### config.mk
export PLATFORM = asap7
export DESIGN_NAME = mem_arbiter
export DESIGN_NICKNAME = d
export VERILOG_FILES = /design/src/rtl/mem_arbiter.sv
export SDC_FILE = /design/constraint.sdc
export NUM_CORES = 1
export LEC_CHECK = 0
export BUFFER_PORTS_ARGS = -buffer_cell BUFx2_ASAP7_75t_R
export CORE_MARGIN = 1
export CORE_UTILIZATION = 35
export CORNER = WC
export CTS_CLUSTER_SIZE = 20
export DETAILED_ROUTE_END_ITERATION = 16
export PLACE_DENSITY = 0.92
export SLEW_MARGIN = 20
export SYNTH_ARGS = -nofsm -noshare
export SYNTH_HDL_FRONTEND = slang
export SYNTH_SLANG_ARGS = --single-unit
### constraint.sdc
# times in ps, capacitances in fF
create_clock -name clk -period 750 [get_ports clk]
set_input_delay 112.5 -clock clk [delete_from_list [all_inputs] [get_ports clk]]
set_output_delay 112.5 -clock clk [all_outputs]
set_load 3 [all_outputs]
### src/rtl/mem_arbiter.sv
// Shared main-memory arbiter between the I-cache and D-cache fill/store paths.
// Grants one client per transaction and routes read data/valid only to the owner.
module mem_arbiter #(
  parameter int unsigned ADDR_WIDTH      = 16,
  parameter int unsigned DATA_WIDTH      = 16,
  parameter int unsigned WORDS_PER_BLOCK = 8,
  parameter int unsigned CNT_WIDTH       = 4
) (
  input  logic                  clk,
  input  logic                  rst,
  input  logic                  i_MemRead,
  input  logic [ADDR_WIDTH-1:0] i_mem_addr,
  input  logic                  d_MemRead,
  input  logic [ADDR_WIDTH-1:0] d_mem_addr,
  input  logic                  d_MemWrite,
  input  logic [ADDR_WIDTH-1:0] d_wr_addr,
  input  logic [DATA_WIDTH-1:0] d_wr_data,
  input  logic [DATA_WIDTH-1:0] mem_data_out,
  input  logic                  mem_data_valid,
  output logic                  mem_enable,
  output logic                  mem_wr,
  output logic [ADDR_WIDTH-1:0] mem_addr,
  output logic [DATA_WIDTH-1:0] mem_data_in,
  output logic                  i_grant,
  output logic                  d_grant,
  output logic                  i_MemDataValid,
  output logic                  d_MemDataValid,
  output logic [DATA_WIDTH-1:0] i_data,
  output logic [DATA_WIDTH-1:0] d_data,
  output logic                  d_wr_ack
);

  typedef enum logic [1:0] {
    IDLE    = 2'd0,
    I_FILL  = 2'd1,
    D_FILL  = 2'd2,
    D_WRITE = 2'd3
  } state_t;

  localparam logic [CNT_WIDTH-1:0] LAST_BEAT = CNT_WIDTH'(WORDS_PER_BLOCK - 1);

  state_t               state, next_state;
  logic [CNT_WIDTH-1:0] cnt;
  logic                 last_d;
  logic                 filling;
  logic                 fill_done;

  assign filling   = (state == I_FILL) || (state == D_FILL);
  // The fill ends on the edge that captures the final beat, so compare against N-1.
  assign fill_done = filling && mem_data_valid && (cnt == LAST_BEAT);

  always_ff @(posedge clk or posedge rst) begin
    if (rst) begin
      state  <= IDLE;
      cnt    <= '0;
      last_d <= 1'b0;
    end else begin
      state <= next_state;
      if (filling && mem_data_valid) begin
        if (fill_done) cnt <= '0;
        else           cnt <= cnt + CNT_WIDTH'(1);
      end
      if (fill_done)
        last_d <= (state == D_FILL);
      else if (state == D_WRITE)
        last_d <= 1'b1;
    end
  end

  always_comb begin
    next_state     = state;
    mem_enable     = 1'b0;
    mem_wr         = 1'b0;
    mem_addr       = '0;
    mem_data_in    = '0;
    i_grant        = 1'b0;
    d_grant        = 1'b0;
    i_MemDataValid = 1'b0;
    d_MemDataValid = 1'b0;
    i_data         = '0;
    d_data         = '0;
    d_wr_ack       = 1'b0;

    case (state)
      IDLE: begin
        // A pending I fill jumps ahead of D traffic once D has had the last turn.
        if (last_d && i_MemRead) next_state = I_FILL;
        else if (d_MemWrite)     next_state = D_WRITE;
        else if (d_MemRead)      next_state = D_FILL;
        else if (i_MemRead)      next_state = I_FILL;
      end
      I_FILL: begin
        i_grant        = 1'b1;
        mem_enable     = i_MemRead;
        mem_addr       = i_mem_addr;
        i_MemDataValid = mem_data_valid;
        i_data         = mem_data_out;
        if (fill_done) next_state = IDLE;
      end
      D_FILL: begin
        d_grant        = 1'b1;
        mem_enable     = d_MemRead;
        mem_addr       = d_mem_addr;
        d_MemDataValid = mem_data_valid;
        d_data         = mem_data_out;
        if (fill_done) next_state = IDLE;
      end
      D_WRITE: begin
        d_grant     = 1'b1;
        mem_enable  = 1'b1;
        mem_wr      = 1'b1;
        mem_addr    = d_wr_addr;
        mem_data_in = d_wr_data;
        d_wr_ack    = 1'b1;
        next_state  = IDLE;
      end
      default: next_state = IDLE;
    endcase
  end

endmodule
* Word-level counts from Yosys, hierarchy flattened
Index checks and enable logic that the tools add are counted.
** Cells by class
- Reductions and logical operators :: 9
- Add/sub/neg operators :: 1
- Multiplexer cells :: 19
- Equal/unequal tests :: 6
** Operators with widths (count)
- 16-bit two-way mux :: 3
- 16-bit case mux with 3 select lines :: 1
- 2-bit two-way mux :: 5
- 1-bit two-way mux :: 7
- 2-bit case mux with 3 select lines :: 1
- 5-bit inequality test, second input constant :: 1
- 4-bit by 1-bit adder with 4-bit output, second input constant :: 1
- 2-bit equality test, second input constant :: 2
- 4-bit by 3-bit equality test with 1-bit output, second input constant :: 1
- 4-bit two-way mux :: 1
- 2-bit OR reduction :: 2
- 1-bit logical AND :: 3
- 1-bit case mux with 3 select lines :: 1
- 2-bit by 1-bit equality test with 1-bit output, second input constant :: 1
- 2-bit zero test :: 1
- 2-bit by 1-bit inequality test with 1-bit output, second input constant :: 1
- 2-bit AND reduction :: 1
- 2-bit nonzero test :: 1
- 1-bit logical OR :: 1
** Storage, ports and cells
- Input port bits :: 86
- Flip-flop bits (word level) :: 7
- Output and inout port bits :: 71

* Depth between registers and ports, before layout
Gate-level depths: netlist of the first run.
- Word-level depth :: 6
- Depth in mapped cells :: 5
- Gate-level depth less buffers :: 3

* Worst setup path after synthesis of the first run
No wires, ideal clock.
- Path kind :: flip-flop to output port
- Start :: register state[0]
- End :: output mem_addr[10]
- Stages on the path, launching flop included :: 6
- Buffers on the path :: 2
- Data required time :: 637.5 ps
- Arrival time :: 296.8 ps
- Setup slack :: 340.7 ps
- Cells stage by stage :: DFFASRHQNx1 BUFx6f BUFx3 AND2x2 AO21x1 AO22x2
** On the way
- Word-level cells in the longest chain between the ends :: 2
** RTL lines
- start: declaration :: RTL line 42 : state_t state, next_state;
- start signal: assignment :: RTL line 58 : state <= next_state;
- 2-bit equality test or 2-bit by 1-bit equality test with 1-bit output (tied branches) :: RTL line 84 : case (state)
- 16-bit case mux with 3 select lines * :: RTL line 84
- end: declaration :: RTL line 22 : output logic [ADDR_WIDTH-1:0] mem_addr,
Every way passes the cells marked *; elsewhere a longest branch is shown, timed or not.

* Worst setup path after layout of the first run
- Start :: register state[0]
- End :: output mem_data_in[2]
** On the way
- Word-level cells in the longest chain between the ends :: 2
** RTL lines
- 2-bit equality test :: RTL line 84
- 16-bit two-way mux :: RTL line 84
- end: declaration :: RTL line 23 : output logic [DATA_WIDTH-1:0] mem_data_in,
No other way between the ends.

==> flow_summary.toml, run 1 <==
[routing]
m2_length_um = 175
drt-initial-drc-count = 46
via_per_inst = 5.87
wl_um = 597
m3_length_um = 231
ant_nets = 0
num_vias = 2083
wl_m4_um = 119
dr.pass1.iters = 3
drc = 0
detail_route.wl_per_cell_um = 1.68

[cts]
tritoncts = "done"
cts_setup_buffers = 0
clkSinkCount = 7
cts_buffers = 3
postCtsHoldBufs = 0
ctsRootBufferMaster = "BUFx2"
worstSkewPairLatency_ps = 53
cts.repair.resized = 0
clockBufferDepth = 2
h-tree-depth = 1
clk_pin_slew_ps = 23

[global_route]
use_m3 = 0.151
grt_max_degree = 39
grt_pass1_vias = 2038
grt_overflow_total = 0
use_m4 = 0.0540
grt-busiest-layer = "M2"
track_usage = 0.0856
grt_pass1_wl_um = 897
m2_usage = 0.171

[synthesis]
yosysWarnings = 1
avgSynthCellArea_sq_um = 0.109
synth_seq_cells = 7
yosys.area.top_type = "AND3x1"
netlist_top_cells_area = "AND3x1, AND2x2, DFFASRHQNx1"
synthCells = 155
synth_top_area_share = 0.181
synth_area_sq_um = 17.0
synth-seq-area-share = 0.156
synthArstFlopShare = 1.00
synth_common_cells = "AND3x1, AND2x2, AO21x1"
synthFlopType = "DFFASRHQNx1"
synth_cell_type_count = 26
synth_most_common_cell = "AND3x1"

[timing]
relSlewSlack = 0.402
rsz0062_at_grt = "false"
finalMaxSlewViolations = 0
setup_violations = 0
fin_crit_sh = 0.741
finalClockSkew_ps = 3.21
period_minus_slack_ps = 555
setup_tns_ps = 0
fmax_ghz = 1.80
hold_violations = 0
worst_slew_pin_slew_ps = 191

[final_layout]
fin_nets = 392
fillers = 278
diodes = 0
drive_gt1_frac = 0.711
stdcell_count = 355
area_delta_synth_final_pct = 70.0
design_area_sq_um = 28.8
final_core_util = 0.618

[setup_path]
crit_arrival_ps = 443
reg2reg_slack_ps = 323
reg2reg_to = "cnt[2]$_DFFE_PP0P_"
timing.critical_path.mode_cell = "BUFx2"
rr_startpoint = "state[1]$_DFFE_PP0P_"
crit_buf_inv = 2
crit_chain = "BUFx2, NOR2x2, AND2x2, BUFx2"
path_class = "reg -> out"
reg2regPathDepth = 4
critPathRequiredTime_ps = 638
startpoint_type = "register"
worst_path_largest_cell_delay_ps = 113
critical_path.endpoint_type = "output port"
critical_path.max_fanout = 38
slowest_stage = "BUFx2"
critPathTopFamily = "buffers and inverters"
cp.depth = 4

[floorplan]
core_area_sq_um = 46.7
num_rows = 25
die_h_um = 8.96
pin_count = 157
initial_core_util = 0.363
die-area_sq_um = 80.3
dieWidth_um = 8.96

[placed_design]
hpwl_um = 504
place_congestion = 0.542
placed_area_sq_um = 28.5
port_buffers = 156
place_inst = 351

[pwr]
leakage_nw = 380
peakVddDrop_mv = 1.41
p_per_area_nw_per_um2 = 5410

[status]
status = "finished clean"

[worst_hold_path]
hold_path.class = "in -> async"

[run]
max_cap_violations = 0
==> final cells by class <==
type / instances / area, sq um / area share
inverters: 7 / 0.335 / 0.0116
multi-input cells: 122 / 12.3 / 0.425
flip-flops and latches: 7 / 2.65 / 0.0921
clock buffers: 4 / 0.292 / 0.0101
well taps: 50 / 1.46 / 0.0506
repair buffers: 158 / 11.5 / 0.400
tie cells: 7 / 0.306 / 0.0106
==> worst max-delay path by stage <==
| stage | start | endpoint |
|---|---|---|
| final | state[0]$_DFFE_PP0P_ | mem_data_in[2] |
| after global routing | state[0]$_DFFE_PP0P_ | mem_data_in[2] |
| after CTS | state[0]$_DFFE_PP0P_ | mem_data_in[2] |
| after detailed placement | state[0]$_DFFE_PP0P_ | mem_data_in[2] |
| after global placement | state[0]$_DFFE_PP0P_ | mem_data_in[6] |
| after floorplan | state[0]$_DFFE_PP0P_ | mem_addr[10] |
==> flip-flops by register name (all words and copies together) (netlist names) <==
signal / count
cnt: 4
last_d: 1
state: 2
==> report_power, final <==
part           total (mW)  internal, mW  switching, mW
sequential         0.0201        0.0149        0.00521
clock             0.00721       0.00417        0.00304
combinational       0.129        0.0605         0.0677
total               0.156        0.0796         0.0759
==> per-layer routing <==
| metal | share of wire | up-vias |
|---|---|---|
| M1 | - | 834 |
| M2 | 0.29 | 966 |
| M3 | 0.39 | 201 |
| M4 | 0.20 | 82 |
| M5 | 0.12 | 0 |
| M6 | 0 | 0 |
| M7 | 0 | - |
==> layout by cell type (no fill, tap or decap), drive strengths merged <==
master and n:
BUF 162, AND3 35, AND2 34, AO21 18, AO22 16, DFFASRHQN 7
TIEHI 7, INV 7, OR3 3, OA211 3, XNOR2 3, NAND2 2
NOR2 2, XOR2 1, AOI221 1, AND4 1, AOI21 1, OA22 1
OA21 1
==> worst register-to-register path: stages, from the launching register on <==
cell         delay (ps)
DFFASRHQNx1         144
BUFx2                83
XOR2x2               68
AND4x1               61
XNOR2x1              37
==> cell families after synthesis <==
group / Yosys count / synth area share
simple gates: 77 / 0.405
xor+xnor: 4 / 0.0387
buf+inv: 25 / 0.118
other cells: 1 / 0.00258
compound gates: 41 / 0.279
flops: 7 / 0.156
==> metrics by stage <==
step	hold slack (ps)	power, mW	setup slack [ps]
2_1_floorplan	82.0	0.122	341
3_3_place_gp	86.4	0.148	264
3_5_place_dp	86.1	0.149	258
4_1_cts	75.6	0.156	195
5_1_grt	78.4	0.162	172
6_report	73.6	0.156	195
Power figures use the tool's default switching activity.
==> inputs of run 2 (changes only) <==
==> constraint.sdc (replaced) <==
# times in ps, capacitances in fF
create_clock -name clk -period 550 [get_ports clk]
set_input_delay 82.5 -clock clk [delete_from_list [all_inputs] [get_ports clk]]
set_output_delay 82.5 -clock clk [all_outputs]
set_load 3 [all_outputs]
==> run 2 against run 1 <==
Net effect: hold slack worse by 28 ps; largest cell class unchanged; critical endpoint unchanged; final cell count is 0.28% higher; clock power is 34% higher; critical path depth stayed put; critical path type unchanged; sequential share of layout area hardly changed.
==> flow_summary.toml, run 2 (synthesis results as in run 1) <==
[routing]
drt-initial-drc-count = 11
drc = 0
ant_nets = 0
via_per_inst = 5.99
num_vias = 2131
wl_um = 617
detail_route.wl_per_cell_um = 1.73
dr.pass1.iters = 4

[placed_design]
hpwl_um = 515
placed_area_sq_um = 28.6
port_buffers = 156
place_congestion = 0.539

[pwr]
peakVddDrop_mv = 2.04
leakage_nw = 382
p_per_area_nw_per_um2 = 7380

[cts]
cts_setup_buffers = 0
clk_pin_slew_ps = 22
h-tree-depth = 1
cts_buffers = 3
tritoncts = "done"
postCtsHoldBufs = 0
worstSkewPairLatency_ps = 53
cts.repair.resized = 0
clkSinkCount = 7
ctsRootBufferMaster = "BUFx2"
clockBufferDepth = 2

[final_layout]
drive_gt1_frac = 0.712
diodes = 0
fillers = 270
final_cell_mix = "BUFx2, AND3x1, AND2x2, AO21x1, AO22x2"
largest_reg_flops = 4
design_area_sq_um = 28.9
final_core_util = 0.620
area_delta_synth_final_pct = 70.6
top_regs = "cnt x4, state x2, last_d x1"
largest-register = "cnt"
fin_nets = 393
layout_commonest_cell = "BUFx2"

[setup_path]
startpoint_type = "register"
critical_path.endpoint_type = "output port"
critPathRequiredTime_ps = 468
path_class = "reg -> out"
crit_arrival_ps = 408
critical_path.max_fanout = 38

[timing]
fin_crit_sh = 0.893
period_minus_slack_ps = 491
hold_violations = 0
finalClockSkew_ps = 3.24
finalMaxSlewViolations = 0
worst_slew_pin_slew_ps = 192
fmax_ghz = 2.04
setup_tns_ps = 0
relSlewSlack = 0.399
rsz0062_at_grt = "false"
setup_violations = 0
fin_hold_ws_ps = 45.4

[floorplan]
initial_core_util = 0.363
die-area_sq_um = 80.3
dieWidth_um = 8.96
die_h_um = 8.96
num_rows = 25
pin_count = 157
core_area_sq_um = 46.7

[global_route]
grt_overflow_total = 0
grt_pass1_vias = 2081
grt_pass1_wl_um = 916
grt_max_degree = 39
track_usage = 0.0882

[status]
status = "finished clean"

[run]
max_cap_violations = 0

[worst_hold_path]
hold_path.class = "in -> async"
==> run 2: final timing paths <==
path	cells after the start	slack [ps]	start	to
worst max register to register	4	158	state[0]$_DFFE_PP0P_	cnt[2]$_DFFE_PP0P_
max in group asynchronous	2	478	rst	cnt[0]$_DFFE_PP0P_
min in group clk	1	89	cnt[3]$_DFFE_PP0P_	cnt[3]$_DFFE_PP0P_
worst min-delay path	2	45	rst	state[1]$_DFFE_PP0P_
worst min register to register	1	89	cnt[3]$_DFFE_PP0P_	cnt[3]$_DFFE_PP0P_
worst max-delay path	4	59	state[0]$_DFFE_PP0P_	mem_data_in[2]
==> run 2: through the flow <==
stage / power, mW / worst slack (ps) / std cells
2_1_floorplan: 0.166 / 171 / 161
3_3_place_gp: 0.203 / 130 / 352
3_5_place_dp: 0.205 / 125 / 352
4_1_cts: 0.214 / 62.4 / 356
5_1_grt: 0.222 / 44.2 / 356
6_report: 0.213 / 59.0 / 356
==> run 2: layer usage <==
layer  routed length, um  vias to the layer above  global-route usage  part of all wire
M4                   108                       80              0.0493              0.18
M5                    78                        2              0.0566              0.13
M1                     -                      835                   -                 -
M2                   184                      996               0.174              0.30
M7                     0                        -                   0                 0
M3                   246                      218               0.157              0.40
M6                     0                        0                   0                 0
==> run 2: cell type report <==
| cell class | count | area (sq um) | area share |
|---|---|---|---|
| clock buffer | 4 | 0.292 | 0.0101 |
| inverter | 7 | 0.335 | 0.0116 |
| multi-input combinational | 122 | 12.3 | 0.424 |
| timing repair buffer | 159 | 11.6 | 0.402 |
| sequential | 7 | 2.65 | 0.0917 |
| tap | 50 | 1.46 | 0.0504 |
| tie | 7 | 0.306 | 0.0106 |
==> run 2: worst max-delay path: stages (launching register included) <==
cell,delay [ps]
DFFASRHQNx1,93
BUFx3,85
NOR2x2,77
AND2x2,52
BUFx2,37
==> run 2: report_power, final <==
| group | switching, mW | internal, mW | total (mW) |
|---|---|---|---|
| clock | 0.00398 | 0.00568 | 0.00966 |
| sequential | 0.00562 | 0.0203 | 0.0259 |
| combinational | 0.0944 | 0.0831 | 0.178 |
==> inputs of run 3 (changes only) <==
--- a/config.mk
+++ b/config.mk
@@ -11,6 +11,7 @@
 export CORNER = WC
 export CTS_CLUSTER_SIZE = 20
 export DETAILED_ROUTE_END_ITERATION = 16
+export MAX_ROUTING_LAYER = M5
 export PLACE_DENSITY = 0.92
 export SLEW_MARGIN = 20
 export SYNTH_ARGS = -nofsm -noshare
==> run 3 against run 2 <==
Net effect: via count increased by 3.9%; fmax increased by 0.22%; sequential power about the same; global-route usage increased by 3.1 points; combinational power about the same; total power increased by 0.43%; non-clock buffer count unchanged; worst setup slack improved by 1.1 ps; die area unchanged; first-iteration DRC count increased by 120%.
==> flow_summary.toml, run 3 (synthesis results as in run 1) <==
[status]
status = "finished clean"

[pwr]
p_per_area_nw_per_um2 = 7410
peakVddDrop_mv = 2.05
leakage_nw = 382

[worst_hold_path]
hold_path.class = "in -> async"

[timing]
layout_setup_ws_ps = 60.1
fin_crit_sh = 0.891
hold_violations = 0
period_minus_slack_ps = 490
setup_tns_ps = 0
relSlewSlack = 0.424
finalClockSkew_ps = 3.03
rsz0062_at_grt = "false"
setup_violations = 0
fmax_ghz = 2.04
finalMaxSlewViolations = 0
worst_slew_pin_slew_ps = 184

[final_layout]
top_regs = "cnt x4, state x2, last_d x1"
area_delta_synth_final_pct = 70.6
final_cell_mix = "BUFx2, AND3x1, AND2x2, AO21x1, AO22x2"
largest_reg_flops = 4
multiInputGateArea_sq_um = 12.3
largest-register = "cnt"
fin_nets = 393
final_core_util = 0.620
fillers = 263
drive_gt1_frac = 0.712
ff_latch_area_sq_um = 2.65
layout_commonest_cell = "BUFx2"
diodes = 0

[cts]
tritoncts = "done"
clockBufferDepth = 2
h-tree-depth = 1
cts_setup_buffers = 0
worstSkewPairLatency_ps = 55
clkSinkCount = 7
postCtsHoldBufs = 0
ctsRootBufferMaster = "BUFx2"
cts_buffers = 3
cts.repair.resized = 0
clk_pin_slew_ps = 23

[placed_design]
port_buffers = 156
hpwl_um = 531
place_congestion = 0.603
pre_cts_ws_ps = 123

[routing]
detail_route.wl_per_cell_um = 1.78
num_vias = 2214
drc = 0
ant_nets = 0
dr.pass1.iters = 2
wl_um = 633
m2_length_um = 197
via_per_inst = 6.22
m3_length_um = 265
drt-initial-drc-count = 24
wl_m4_um = 97

[floorplan]
dieWidth_um = 8.96
initial_core_util = 0.363
num_rows = 25
die_h_um = 8.96
pin_count = 157
die-area_sq_um = 80.3
core_area_sq_um = 46.7

[global_route]
grt_pass1_vias = 2085
grt_overflow_total = 0
track_usage = 0.119
grt_max_degree = 39
grt_pass1_wl_um = 944

[setup_path]
critPathRequiredTime_ps = 468
startpoint_type = "register"
critical_path.endpoint_type = "output port"
crit_arrival_ps = 407
path_class = "reg -> out"
critical_path.max_fanout = 38

[run]
max_cap_violations = 0
-- run 3: cell counts in the layout (fill, tap and decap cells not counted) --
No cell type changed its count.
-- run 3: cell type report --
| type | instances | area share |
|---|---|---|
| Inverter | 7 | 0.0116 |
| Multi-Input combinational cell | 122 | 0.424 |
| Tie cell | 7 | 0.0106 |
| Clock buffer | 4 | 0.0101 |
| Sequential cell | 7 | 0.0917 |
| Tap cell | 50 | 0.0504 |
| Timing Repair Buffer | 159 | 0.402 |
-- run 3: per-layer routing --
layer,share of wire,GRT usage,up-vias
M1,-,-,835
M2,0.31,0.192,1060
M3,0.42,0.167,222
M4,0.15,0.0373,97
M5,0.12,0.0527,0
M6,0,-,0
M7,0,-,-
-- run 3: power breakdown --
group / internal [mW] / switching, mW / total [mW]
clock network: 0.00568 / 0.00434 / 0.0100
registers: 0.0203 / 0.00595 / 0.0262
logic: 0.0831 / 0.0947 / 0.178
-- run 3: critical path, cell delays in order (launching register included) --
cell,delay [ps]
DFFASRHQNx1,93
BUFx3,85
NOR2x2,76
AND2x2,51
BUFx2,37
-- run 3: worst paths after layout --
check,from,to,slack (ps),cells after the start
setup / recovery,state[0]$_DFFE_PP0P_,mem_data_in[14],60,4
hold / removal,rst,cnt[2]$_DFFE_PP0P_,43,2
setup reg to reg,state[0]$_DFFE_PP0P_,cnt[2]$_DFFE_PP0P_,156,4
hold reg to reg,cnt[3]$_DFFE_PP0P_,cnt[3]$_DFFE_PP0P_,92,1
max in group asynchronous,rst,cnt[3]$_DFFE_PP0P_,481,2
min in group clk,cnt[3]$_DFFE_PP0P_,cnt[3]$_DFFE_PP0P_,92,1
-- run 3: stage by stage --
step                      cell area (sq um)  total power [mW]  hold slack, ps  std cells
after floorplan                        17.2             0.166            77.0        161
after global placement                 28.6             0.203            85.6        352
after detailed placement               28.6             0.205            89.9        352
after CTS                              28.9             0.215            45.4        356
after global routing                   28.9             0.223            44.0        356
final                                  28.9             0.214            43.1        356
